===== src/rtl/mema_stream_ctrl.sv =====
// mema_stream_ctrl: master-side controller for an 8x8 single-port memory.
// Captures a burst of DEPTH bytes from a valid/ready input stream into the
// memory at consecutive addresses, then reads them back and emits them on a
// valid/ready output stream.
//
// Optional build macro: MEMA_CTRL_REVERSE_EN
//   defined   -> last-in-first-out drain (read pointer DEPTH-1 down to 0)
//   undefined -> first-in-first-out drain (read pointer 0 up to DEPTH-1)
//
// Read timing: the memory's dOut1 is registered, so each output byte costs
// one address cycle (RD_REQ) plus one data cycle (RD_DATA). The address is
// held through RD_DATA so dOut1 stays stable under output backpressure.
// DEPTH must equal 2**AW; the write pointer wraps naturally at that size.

module mema_stream_ctrl #(
    parameter int DW    = 8,
    parameter int AW    = 3,
    parameter int DEPTH = 8
) (
    input  logic          clock,
    input  logic          reset,
    input  logic          start,
    input  logic          in_valid,
    input  logic [DW-1:0] in_data,
    output logic          in_ready,
    output logic          out_valid,
    output logic [DW-1:0] out_data,
    input  logic          out_ready,
    output logic          busy,
    output logic          done,
    output logic [AW:0]   count,
    output logic [AW-1:0] addrA,
    output logic          weA,
    output logic [DW-1:0] datainA,
    input  logic [DW-1:0] dOut1
);

    typedef enum logic [2:0] {
        S_IDLE,
        S_FILL,
        S_RD_REQ,
        S_RD_DATA,
        S_DONE
    } state_e;

    // Count value held while the final byte of a burst is being accepted.
    localparam logic [AW:0] LAST_COUNT = (AW+1)'(DEPTH - 1);

`ifdef MEMA_CTRL_REVERSE_EN
    // LIFO drain: start at the top address and walk down to 0.
    localparam logic [AW-1:0] RD_FIRST = AW'(DEPTH - 1);
    localparam logic [AW-1:0] RD_LAST  = '0;
`else
    // FIFO drain: start at address 0 and walk up to the top address.
    localparam logic [AW-1:0] RD_FIRST = '0;
    localparam logic [AW-1:0] RD_LAST  = AW'(DEPTH - 1);
`endif

    state_e        state_q, state_d;
    logic [AW-1:0] wr_ptr_q, wr_ptr_d;
    logic [AW-1:0] rd_ptr_q, rd_ptr_d;
    logic [AW:0]   count_q, count_d;
    logic [AW-1:0] rd_ptr_next;

    // Step the read pointer in the drain direction selected at build time.
    always_comb begin
`ifdef MEMA_CTRL_REVERSE_EN
        rd_ptr_next = rd_ptr_q - AW'(1);
`else
        rd_ptr_next = rd_ptr_q + AW'(1);
`endif
    end

    // State register, pointers and byte count; reset aborts a burst at once.
    always_ff @(posedge clock or posedge reset) begin
        // NOTE: sequential state uses non-blocking assignments so every flop
        // samples the pre-edge value of every other flop.
        if (reset) begin
            state_q  <= S_IDLE;
            wr_ptr_q <= '0;
            rd_ptr_q <= '0;
            count_q  <= '0;
        end else begin
            state_q  <= state_d;
            wr_ptr_q <= wr_ptr_d;
            rd_ptr_q <= rd_ptr_d;
            count_q  <= count_d;
        end
    end

    // Next-state logic and all state-decoded outputs.
    always_comb begin
        // NOTE: every signal gets a default before the case so no path leaves
        // one unassigned, which would otherwise infer a latch.
        state_d   = state_q;
        wr_ptr_d  = wr_ptr_q;
        rd_ptr_d  = rd_ptr_q;
        count_d   = count_q;
        in_ready  = 1'b0;
        out_valid = 1'b0;
        out_data  = '0;
        busy      = 1'b1;
        done      = 1'b0;
        addrA     = '0;
        weA       = 1'b0;
        datainA   = '0;

        case (state_q)
            S_IDLE: begin
                busy = 1'b0;
                // in_valid is deliberately ignored until the burst starts.
                if (start) begin
                    state_d  = S_FILL;
                    count_d  = '0;
                    wr_ptr_d = '0;
                end
            end

            S_FILL: begin
                // Write-through: the memory write happens in the same cycle
                // as the input handshake, so weA follows in_valid directly.
                in_ready = 1'b1;
                weA      = in_valid;
                addrA    = wr_ptr_q;
                datainA  = in_data;
                if (in_valid) begin
                    wr_ptr_d = wr_ptr_q + AW'(1);
                    count_d  = count_q + (AW+1)'(1);
                    if (count_q == LAST_COUNT) begin
                        state_d  = S_RD_REQ;
                        rd_ptr_d = RD_FIRST;
                    end
                end
            end

            S_RD_REQ: begin
                // Present the read address; dOut1 is valid next cycle.
                addrA   = rd_ptr_q;
                state_d = S_RD_DATA;
            end

            S_RD_DATA: begin
                // Address stays put so the registered read data is stable
                // for as long as the consumer stalls.
                addrA     = rd_ptr_q;
                out_valid = 1'b1;
                out_data  = dOut1;
                if (out_ready) begin
                    if (rd_ptr_q == RD_LAST) begin
                        state_d = S_DONE;
                    end else begin
                        rd_ptr_d = rd_ptr_next;
                        state_d  = S_RD_REQ;
                    end
                end
            end

            S_DONE: begin
                // start is ignored here too; count keeps DEPTH until restart.
                done    = 1'b1;
                state_d = S_IDLE;
            end

            default: begin
                state_d = S_IDLE;
            end
        endcase
    end

    assign count = count_q;

endmodule


===== config.mk =====
export PLATFORM = asap7
export DESIGN_NAME = mema_stream_ctrl
export DESIGN_NICKNAME = d
export VERILOG_FILES = /design/src/rtl/mema_stream_ctrl.sv
export SDC_FILE = /design/constraint.sdc
export NUM_CORES = 1
export LEC_CHECK = 0
export ABC_AREA = 1
export ABC_CLOCK_PERIOD_IN_PS = 180
export BUFFER_PORTS_ARGS = -buffer_cell BUFx2_ASAP7_75t_R
export CAP_MARGIN = 10
export CORE_MARGIN = 1
export CORE_UTILIZATION = 35
export CORNER = BC
export CTS_CLUSTER_SIZE = 12
export DETAILED_ROUTE_END_ITERATION = 16
export PLACE_DENSITY_LB_ADDON = 0.1
export SLEW_MARGIN = 40
export SYNTH_ARGS = -nofsm -noshare
export SYNTH_HDL_FRONTEND = slang
export SYNTH_SLANG_ARGS = --single-unit

===== constraint.sdc =====
# times in ps, capacitances in fF
create_clock -name clock -period 180 [get_ports clock]
set_input_delay 45 -clock clock [delete_from_list [all_inputs] [get_ports clock]]
set_output_delay 45 -clock clock [all_outputs]
set_load 2 [all_outputs]

# Word-level counts from Yosys, hierarchy flattened
# Cells that the tools add are included.
# classes
eq_ne	11
add_sub_neg	3
muxes	25
reduce_logical	7
# op_table
cell	n
3-bit two-way mux	11
3-bit case mux with 2 select lines	3
8-bit two-way mux	2
3-bit case mux with 4 select lines	1
2-bit inequality test, second input constant	5
4-bit two-way mux	2
4-bit case mux with 2 select lines	1
3-bit by 1-bit adder with 3-bit output, second input constant	2
3-bit by 2-bit == test with 1-bit output, second input constant	2
3-bit == test, second input constant	2
1-bit two-way mux	5
5-bit AND reduction	1
4-bit by 1-bit adder with 4-bit output, second input constant	1
4-bit by 3-bit == test with 1-bit output, second input constant	1
4-bit AND reduction	1
2-bit nonzero test	2
3-bit by 1-bit == test with 1-bit output, second input constant	1
3-bit zero test	1
3-bit AND reduction	1
2-bit OR reduction	1
# word_totals
ff_bits	13
word_cells	50

# Longest topological paths before layout
# Gate-level depths: netlist of run 1.
# depth
depth_word	4
ltp_mapped	8
mapped_depth_nobuf	7

# Worst setup path before layout of run 1
# Ideal clock, no wire load.
# synth_timing
path_type	register to output
startpoint	register state_q[1]
endpoint	output port addrA[1]
setup_slack_ps	-18.1
n_path_buf	2
path_stages_with_launch	6
t_arrival_ps	153.1
required_time_ps	135.0
path_cell_list	DFFASRHQNx1 -> BUFx6f -> NAND2x2 -> NOR2x2 -> BUFx6f -> AO32x1
# synth_between
elab_chain_cells	3
word_cells_on_any_way	5
classes_between	eq/ne (3); mux (1); reduce/logical (1)
# synth_rtl
item	line_no	text
start, declared	59	state_e state_q, state_d;
start signal, assigned	84	state_q <= state_d;
3-bit by 2-bit == test with 1-bit output	108	case (state_q)
2-bit OR reduction (no line)	-	
3-bit case mux with 2 select lines (*)	108	
end, declared	32	output logic [AW-1:0] addrA,
# Every way passes the cells marked *; elsewhere a longest branch is shown, timed or not.

# Worst setup path after layout of run 1
# layout_timing
startpoint	register state_q[2]
endpoint	output port datainA[3]
# layout_between
elab_chain_cells	2
# layout_rtl
item	line_no	text
3-bit by 1-bit == test with 1-bit output	108	
8-bit two-way mux	108	
end, declared	34	output logic [DW-1:0] datainA,
# No other way between the ends.

==> summary.md, run 1 <==
| Metric | Value |
|---|---|
| Outcome | finished, violations left |
| Violated checks | setup timing |
| Worst Hold Class | primary input to async pin |
| Initial DRC count | 23 |
| Row cnt | 25 |
| Distinct cells, synth | 25 |
| Via count | 1485 |
| Grt total ovfl | 0 |
| Top cell type by total area after synthesis | DFFASRHQNx1 |
| Worst skew pair latency | 31 ps |
| Final Critical Period | 214 ps |
| Area of the multi-input gates | 12.4 um^2 |
| Largest net degree at the start of global routing | 14 |
| Final WS setup | -34.2 ps |
| Synth top area share | 28.5% |
| Routed WL | 444 um |
| Peak supply drop | 8.94 mV |
| Global Route Usage Sum | 6.88% |
| Final std cells w/o fill | 280 |
| Reg power frac | 13.6% |
| Pins Over Slew Limit | 0 |
| WL per Instance | 1.59 um |
| # H-tree levels | 1 |
| DRT antenna net count | 0 |
| Final total power | 0.00140 W |
| Fin util | 61.7% |
| Startpoint types | register |
| Die area | 81.5 um^2 |
| Routability cong. | 0.516 |
| Post-synth top cells | 22 x NAND2x1, 18 x AND2x2, 17 x NOR2x1, 13 x DFFASRHQNx1, 13 x INVx1 |
| Register area | 4.93 um^2 |
| Yosys warns | 1 |
| I/O pins | 49 |
| Initial Utilization | 36.8% |
| Endpoints failing setup | 30 |
| M4 wire length | 37 um |
| #FFs+latches synth | 13 |
| P&R area growth vs syn | 67.9% |
| Port Buf Inserts | 48 |
| Most frequent cell after synthesis | NAND2x1 |
| Clock Sink Count | 13 |
| Vias/cell | 5.30 |
| Leakage power | 19.7 nW |
| Crit. End Element | output pin |
| CP Max Fanout | 8 |
| Maxcap violations | 0 |
| R2r endpoint | state_q[0] |
| Post-Synthesis Cells | 138 |
| Mapped Area | 17.3 um^2 |
| # diodes | 0 |
| Placed Cells | 260 |
| Post-synth ARST share | 100% |
| R2r startpoint | state_q[1] |
| NetSw | 0.000625 W |
| Actual slew at the worst max-slew pin | 82.8 ps |
| Reg2Reg Setup Slack | -8 ps |
| DRC errors left | 0 |
| R2R cell count | 9 |
| Die width | 9.03 um |
| Clock skew | 2.23 ps |
| Filler cell count | 249 |
| Root Driver | BUFx2 |
| PwrDens | 48100 nW/um^2 |
| Worst slew margin | 74.1% |
| CTS Buf Count | 3 |
| # hold bufs at CTS | 0 |
| Worst-path clk slew | 18 ps |
| Layout cell share with drive strength beyond 1 | 58.7% |
| Critical Path RT | 135 ps |
| Clock power share | 4.7% |
| NumNets Final | 252 |
| Switching share of power | 44.8% |
| Post-synth top flop | DFFASRHQNx1 |
| Top cells by area, synth | DFFASRHQNx1 28%, NAND2x1 11%, AND2x2 9.1% |
| Internal power | 0.000772 W |
| Routed wl M3 | 235 um |
| Clk buf depth | 2 |
| Core area | 47.0 um^2 |
| Routed length on M2 | 149 um |
| First-pass GRT wire length | 697 um |
| Seq/Total Area, Yosys | 28.5% |
| CTS tree | built |
| Comb pwr share | 81.7% |
| Max Freq | 4670 MHz |
| Setup TNS | -695 ps |
| DIE HEIGHT | 9.03 um |
| DR pass1 iterations | 3 |
| Kind of critical path | register to output pin |
| Hold_ws | 30.1 ps |
| Data arrival, critical path | 169 ps |
| Post-route clock period utilization | 119% |
| Final hold vios | 0 |
| Unrepaired setup endpoints after global routing | true |
| Hpwl dp | 343 um |
| Vias in the first global route | 1533 |
| Syn Area/Cell | 0.125 um^2 |
sequential cells by signal, summed over array words and instances, names as in the netlist:
| name | count |
|---|---|
| state_q | 3 |
| wr_ptr_q | 3 |
| count | 4 |
| rd_ptr_q | 3 |
power groups by stage:
stage          Sequential, W  Clock [W]  Combinational [W]
2_1_floorplan       0.000187          0           0.000620
3_3_place_gp        0.000196          0           0.000832
3_5_place_dp        0.000196          0           0.000840
4_1_cts             0.000190  0.0000682            0.00104
5_1_grt             0.000193  0.0000692            0.00118
6_report            0.000190  0.0000657            0.00114
worst max-delay path by stage:
stage	startpoint	depth (start not counted)	endpoint	slack, ps
floorplan	state_q[1]	5	addrA[1]	-17
CTS	state_q[2]	6	datainA[4]	-34
finish	state_q[2]	6	datainA[3]	-34
detailed placement	state_q[1]	4	addrA[2]	-10
global placement	state_q[2]	6	out_data[4]	-8
global route	state_q[2]	7	weA	-40
metrics by stage:
step	area, um^2	setup slack, ps
after CTS	27.5	-33.7
after global routing	29.0	-40.5
after detailed placement	23.8	-10.1
after floorplan	17.8	-17.0
final	29.0	-34.2
after global placement	23.8	-7.87
critical path: stages (launching register included):
cell and delay [ps]:
DFFASRHQNx1 45, BUFx3 19, NAND2x2 11, NOR2x2 18
BUFx6f 18, AND2x2 14, BUFx3 13
logic make-up after synthesis:
| logic type | after synthesis | share of synthesized area (%) |
|---|---|---|
| other cells | 1 | 0.253 |
| xor+xnor | 3 | 2.78 |
| flops | 13 | 28.5 |
| simple gates | 74 | 44.3 |
| compound gates | 24 | 15.6 |
| buf+inv | 23 | 8.60 |
placed cells by master, fill, tap and decap left out, drive strengths merged:
master	netlist	final
NAND2	26	26
AO21	3	3
INV	18	18
AOI22	1	1
AND2	18	18
NOR3	4	4
AOI21	4	4
OAI21	10	10
NAND3	3	3
AO32	3	3
TIEHI	1	13
XNOR2	3	3
BUF	5	85
NOR2	20	20
OA21	3	3
AND3	2	2
OR2	1	1
DFFASRHQN	13	13
routing by layer:
layer  global-route usage (%)  part of all wire (%)  vias up
M2                       13.3                    34      789
M1                          -                     -      596
M7                          0                     0        -
M4                       2.19                   8.3       28
M5                       2.73                   5.0        2
M3                       15.0                    53       70
M6                          0                     0        0
repair_timing:
| item | in CTS | in global routing |
|---|---|---|
| pin swaps | 14 | 23 |
| setup buffers | 13 | 2 |
| resized for setup | 64 | 31 |
| endpoints found under the setup margin | 32 | 37 |
| endpoints found under the hold margin | 0 | 0 |
| cloned | 2 | 0 |
area by class of cell:
type	instances	share of cell area [%]
Tap cell	50	5.02
Multi-Input combinational cell	101	42.6
Clock buffer	4	1.00
Timing Repair Buffer	81	29.1
Tie cell	13	1.96
Sequential cell	13	17.0
Inverter	18	3.26
Note: power is estimated with default switching activity, not from simulation.
==> inputs of run 2 (changes only) <==
--- a/config.mk
+++ b/config.mk
@@ -10,7 +10,7 @@
 export BUFFER_PORTS_ARGS = -buffer_cell BUFx2_ASAP7_75t_R
 export CAP_MARGIN = 10
 export CORE_MARGIN = 1
-export CORE_UTILIZATION = 35
+export CORE_UTILIZATION = 30
 export CORNER = BC
 export CTS_CLUSTER_SIZE = 12
 export DETAILED_ROUTE_END_ITERATION = 16
==> run 2 against run 1 <==
  * The run still ends with setup timing unresolved
  * Maximum frequency grew 0.14%
  * Die area grew 13%
  * Clock skew shrank 0.28 ps
  * Worst setup slack gained 0.30 ps
  * Non-clock buffer count shrank 4
  * Worst hold slack lost 0.33 ps
  * Flip-flop and latch count is the same
  * Register-to-register slack lost 2 ps
  * Critical path type unchanged
==> summary.md, run 2 (same netlist as run 1, synthesis figures left out) <==
| Metric | Value |
|---|---|
| Clock Sink Count | 13 |
| Comb pwr share | 80.7% |
| Final std cells w/o fill | 280 |
| Worst-path clk slew | 20 ps |
| Unrepaired setup endpoints after global routing | true |
| Cell area after layout | 28.4 um^2 |
| Outcome | finished, violations left |
| Filler cell count | 301 |
| DR pass1 iterations | 2 |
| Final WS setup | -33.9 ps |
| CTS Buf Count | 3 |
| Max Freq | 4680 MHz |
| Die area | 92.0 um^2 |
| Core area | 55.1 um^2 |
| Placed cell area | 24.2 um^2 |
| Post-Place Worst Slack | -1.96 ps |
| Kind of critical path | register to output pin |
| Max FFs per register | 4 |
| Routed length on M2 | 146 um |
| Register area | 4.93 um^2 |
| Worst skew pair latency | 32 ps |
| Routed wl M3 | 225 um |
| Clk buf depth | 2 |
| Startpoint types | register |
| Reg2Reg Setup Slack | -9 ps |
| Routed WL | 430 um |
| DIE HEIGHT | 9.59 um |
| Endpoints failing setup | 37 |
| Initial Utilization | 31.4% |
| CP max-delay cell | DFFASRHQNx1 |
| Violated checks | setup timing |
| Routability cong. | 0.526 |
| Actual slew at the worst max-slew pin | 93.0 ps |
| PwrDens | 47200 nW/um^2 |
| CTS tree | built |
| NetSw | 0.000616 W |
| Hold_ws | 29.7 ps |
| Pins Over Slew Limit | 0 |
| Crit. End Element | output pin |
| M4 wire length | 30 um |
| Data arrival, critical path | 169 ps |
| Delay-heaviest family, CP | flip-flops |
| Switching share of power | 45.9% |
| Area of the multi-input gates | 12.3 um^2 |
| Vias/cell | 5.19 |
| Via count | 1452 |
| CP bufs+invs | 2 |
| Commonest non-fill, non-tap cells in the layout | 28 x BUFx2, 28 x BUFx3, 25 x BUFx6f |
| Final total power | 0.00134 W |
| Internal power | 0.000726 W |
| Global Route Usage Sum | 6.03% |
| Root Driver | BUFx2 |
| Row cnt | 27 |
| Critical Path RT | 135 ps |
| Placed Cells | 265 |
| Post-route clock period utilization | 119% |
| Clock skew | 1.96 ps |
| P&R area growth vs syn | 64.5% |
| # hold bufs at CTS | 0 |
| Layout cell share with drive strength beyond 1 | 57.5% |
| Maxcap violations | 0 |
| R2R cell count | 10 |
| Biggest cell delay along the critical path | 57 ps |
| Clock power share | 5.2% |
| Final Critical Period | 214 ps |
| Grt total ovfl | 0 |
| Worst Hold Class | primary input to async pin |
| Reg power frac | 14.1% |
| Levels on crit path | 5 |
| Initial DRC count | 20 |
| DRC errors left | 0 |
| Largest net degree at the start of global routing | 14 |
| DRT antenna net count | 0 |
| I/O pins | 49 |
| CP Max Fanout | 6 |
| Die width | 9.59 um |
| NumNets Final | 248 |
| Worst slew margin | 70.9% |
| # diodes | 0 |
| Leakage power | 19.1 nW |
| WL per Instance | 1.54 um |
| # H-tree levels | 1 |
| First-pass GRT wire length | 686 um |
| Final hold vios | 0 |
| Crit path cell chain | NAND2x2 > NOR2x2 > BUFx6f > AND2x2 > BUFx3 |
| Port Buf Inserts | 48 |
| Vias in the first global route | 1524 |
| Peak supply drop | 7.69 mV |
| Hpwl dp | 341 um |
## run 2: cell count changes in the layout (fill, tap and decap cells not counted), sizes merged
cell and change:
BUF -4
## run 2: layout make-up
class	instances	area share, %
Clock buffer	4	1.03
Tie cell	13	2.00
Multi-Input combinational cell	101	43.1
Inverter	18	3.43
Sequential cell	13	17.3
Tap cell	54	5.54
Timing Repair Buffer	77	27.6
## run 2: final timing paths
kind | from | endpoint
setup / recovery | state_q[1] | datainA[2]
hold / removal | reset | state_q[0]
setup reg to reg | state_q[1] | rd_ptr_q[0]
hold reg to reg | count[0] | count[0]
max in group asynchronous | reset | rd_ptr_q[0]
min in group clock | out_ready | state_q[1]
## run 2: power groups by stage
| stage | Combinational (W) | Sequential, W | Clock (W) |
|---|---|---|---|
| 6_report | 0.00108 | 0.000189 | 0.0000701 |
| 5_1_grt | 0.00112 | 0.000193 | 0.0000741 |
| 4_1_cts | 0.000990 | 0.000189 | 0.0000716 |
| 3_5_place_dp | 0.000857 | 0.000193 | 0 |
| 3_3_place_gp | 0.000852 | 0.000193 | 0 |
| 2_1_floorplan | 0.000620 | 0.000187 | 0 |
## run 2: layer usage
metal,up-vias,global-route usage (%),share of wire [%]
M1,588,-,-
M2,759,11.6,34
M3,71,12.8,52
M4,34,2.01,7.0
M5,0,2.81,6.5
M6,0,0,0
M7,-,0,0
## run 2: repair_timing
action / CTS / global route
setup buffers: 4 / 5
gates resized for setup: 63 / 27
setup endpoints to repair: 28 / 37
cloned: 2 / 0
pin swaps: 12 / 8
## run 2: metrics by stage
step / utilization, % / TNS, ps
after floorplan: - / -84.2
after global placement: 43.9 / -10.7
final: 51.6 / -792
after CTS: 48.7 / -857
after detailed placement: 43.9 / -14.8
after global routing: 51.6 / -993
==> inputs of run 3 (changes only) <==
--- a/config.mk
+++ b/config.mk
@@ -6,7 +6,7 @@
 export NUM_CORES = 1
 export LEC_CHECK = 0
 export ABC_AREA = 1
-export ABC_CLOCK_PERIOD_IN_PS = 180
+export ABC_CLOCK_PERIOD_IN_PS = 210
 export BUFFER_PORTS_ARGS = -buffer_cell BUFx2_ASAP7_75t_R
 export CAP_MARGIN = 10
 export CORE_MARGIN = 1
@@ -15,6 +15,7 @@
 export CTS_CLUSTER_SIZE = 12
 export DETAILED_ROUTE_END_ITERATION = 16
 export PLACE_DENSITY_LB_ADDON = 0.1
+export REMOVE_ABC_BUFFERS = 1
 export SLEW_MARGIN = 40
 export SYNTH_ARGS = -nofsm -noshare
 export SYNTH_HDL_FRONTEND = slang
==> constraint.sdc (replaced) <==
# times in ps, capacitances in fF
create_clock -name clock -period 210 [get_ports clock]
set_input_delay 52.5 -clock clock [delete_from_list [all_inputs] [get_ports clock]]
set_output_delay 52.5 -clock clock [all_outputs]
set_load 2 [all_outputs]
==> run 3 against run 2 <==
  * The flow still finishes with violations (setup timing)
  * Wire length shrank 0.93%
  * First-iteration DRC count shrank 75%
  * Combinational power shrank 32%
  * Core utilization shrank 5.9 points
  * Die area is the same
  * Worst hold slack gained 6.2 ps
  * Register-to-register slack gained 18 ps
  * Final cell count shrank 3.9%
  * Clock skew grew 0.46 ps
  * Largest cell class unchanged
==> summary.md, run 3 (same netlist as run 1, synthesis figures left out) <==
| Metric | Value |
|---|---|
| Core area | 55.1 um^2 |
| # diodes | 0 |
| P&R area growth vs syn | 45.6% |
| Final Critical Period | 217 ps |
| Data arrival, critical path | 164 ps |
| Startpoint types | register |
| Clk buf depth | 2 |
| Worst skew pair latency | 32 ps |
| # H-tree levels | 1 |
| NumNets Final | 237 |
| Filler cell count | 315 |
| Max FFs per register | 4 |
| Unrepaired setup endpoints after global routing | true |
| CTS tree | built |
| Area of the multi-input gates | 11.4 um^2 |
| Endpoints failing setup | 18 |
| Die width | 9.59 um |
| Initial Utilization | 31.4% |
| CTS Buf Count | 3 |
| Grt total ovfl | 0 |
| Largest net degree at the start of global routing | 14 |
| Worst-path clk slew | 20 ps |
| Port Buf Inserts | 48 |
| Routability cong. | 0.521 |
| Kind of critical path | register to output pin |
| Fin util | 45.7% |
| Outcome | finished, violations left |
| Row cnt | 27 |
| Pins Over Slew Limit | 0 |
| Via count | 1449 |
| DR pass1 iterations | 3 |
| Max Freq | 4610 MHz |
| # hold bufs at CTS | 0 |
| Comb pwr share | 74.7% |
| Die area | 92.0 um^2 |
| WL per Instance | 1.58 um |
| PwrDens | 39200 nW/um^2 |
| Actual slew at the worst max-slew pin | 83.6 ps |
| Root Driver | BUFx2 |
| Layout cell share with drive strength beyond 1 | 51.6% |
| Reg power frac | 16.7% |
| Final std cells w/o fill | 269 |
| NetSw | 0.000482 W |
| Peak supply drop | 6.27 mV |
| Leakage power | 15.0 nW |
| Reg2Reg Setup Slack | 8 ps |
| Critical Path RT | 158 ps |
| Vias/cell | 5.39 |
| First-pass GRT wire length | 649 um |
| Internal power | 0.000505 W |
| Violated checks | setup timing |
| Vias in the first global route | 1405 |
| DRT antenna net count | 0 |
| Maxcap violations | 0 |
| I/O pins | 49 |
| Clock power share | 8.6% |
| Final hold vios | 0 |
| Clock Sink Count | 13 |
| Routed WL | 426 um |
| Post-route clock period utilization | 103% |
| Final WS setup | -6.81 ps |
| Switching share of power | 48.8% |
| Worst slew margin | 73.9% |
| CP Max Fanout | 7 |
| Worst Hold Class | primary input to async pin |
| Commonest non-fill, non-tap cells in the layout | 34 x BUFx2, 30 x BUFx3, 21 x NAND2x1 |
| Crit. End Element | output pin |
| Hpwl dp | 333 um |
| Register area | 4.93 um^2 |
| DRC errors left | 0 |
| Clock skew | 2.41 ps |
| Hold_ws | 35.9 ps |
| Placed Cells | 253 |
| DIE HEIGHT | 9.59 um |
| Global Route Usage Sum | 5.82% |
| Initial DRC count | 5 |
| Most common cell after layout, fill and taps aside | BUFx2 |
-- run 3: changes by cell type in the layout (fill, tap and decap cells not counted), sizes merged --
cell,previous run,this run
BUF,81,68
NOR2,20,21
NOR3,4,5
-- run 3: cell type report --
| class | instances | share of cell area [%] |
|---|---|---|
| multi-input cells | 103 | 45.3 |
| repair buffers | 64 | 21.1 |
| flip-flops and latches | 13 | 19.6 |
| well taps | 54 | 6.25 |
| inverters | 18 | 3.71 |
| tie cells | 13 | 2.26 |
| clock buffers | 4 | 1.80 |
-- run 3: timing repair --
item	CTS	global route
pin swaps	18	7
resized for setup	17	11
gates cloned	2	0
endpoints found under the setup margin	22	23
setup buffers	8	2
-- run 3: power by group through the flow --
stage                     sequential [W]  clock [W]  combinational (W)
after floorplan                 0.000182          0           0.000480
after global placement          0.000166          0           0.000649
after detailed placement        0.000167          0           0.000651
after CTS                       0.000165  0.0000875           0.000727
after global routing            0.000167  0.0000895           0.000770
final                           0.000165  0.0000848           0.000738
-- run 3: final timing paths --
check,startpoint,to,depth (start not counted)
worst min-delay path,reset,count[0],2
max in group asynchronous,reset,state_q[1],2
worst max-delay path,state_q[1],datainA[5],4
worst min register to register,wr_ptr_q[2],wr_ptr_q[2],3
min in group clock,out_ready,state_q[1],4
worst max register to register,state_q[2],state_q[0],10
-- run 3: critical path, cell delays in order, from the launching register on --
cell and delay [ps]:
DFFASRHQNx1 54, NAND2x2 18, NOR2x1 23, AND2x2 22, BUFx2 15
-- run 3: routing by layer --
metal / vias to the layer above / track usage [%] / wire length (um)
M5: 0 / 2.00 / 19
M6: 0 / 0 / 0
M1: 569 / - / -
M7: - / 0 / 0
M2: 783 / 10.9 / 148
M4: 28 / 2.74 / 35
M3: 69 / 12.6 / 222
-- run 3: through the flow --
step / area, um^2 / power [W] / setup slack (ps) / setup TNS [ps]
2_1_floorplan: 17.2 / 0.000662 / -15.1 / -99.8
3_3_place_gp: 22.8 / 0.000815 / 17.5 / 0
3_5_place_dp: 22.8 / 0.000817 / 15.4 / 0
4_1_cts: 24.8 / 0.000979 / -7.59 / -64.3
5_1_grt: 25.2 / 0.00103 / -12.3 / -172
6_report: 25.2 / 0.000987 / -6.81 / -67.0
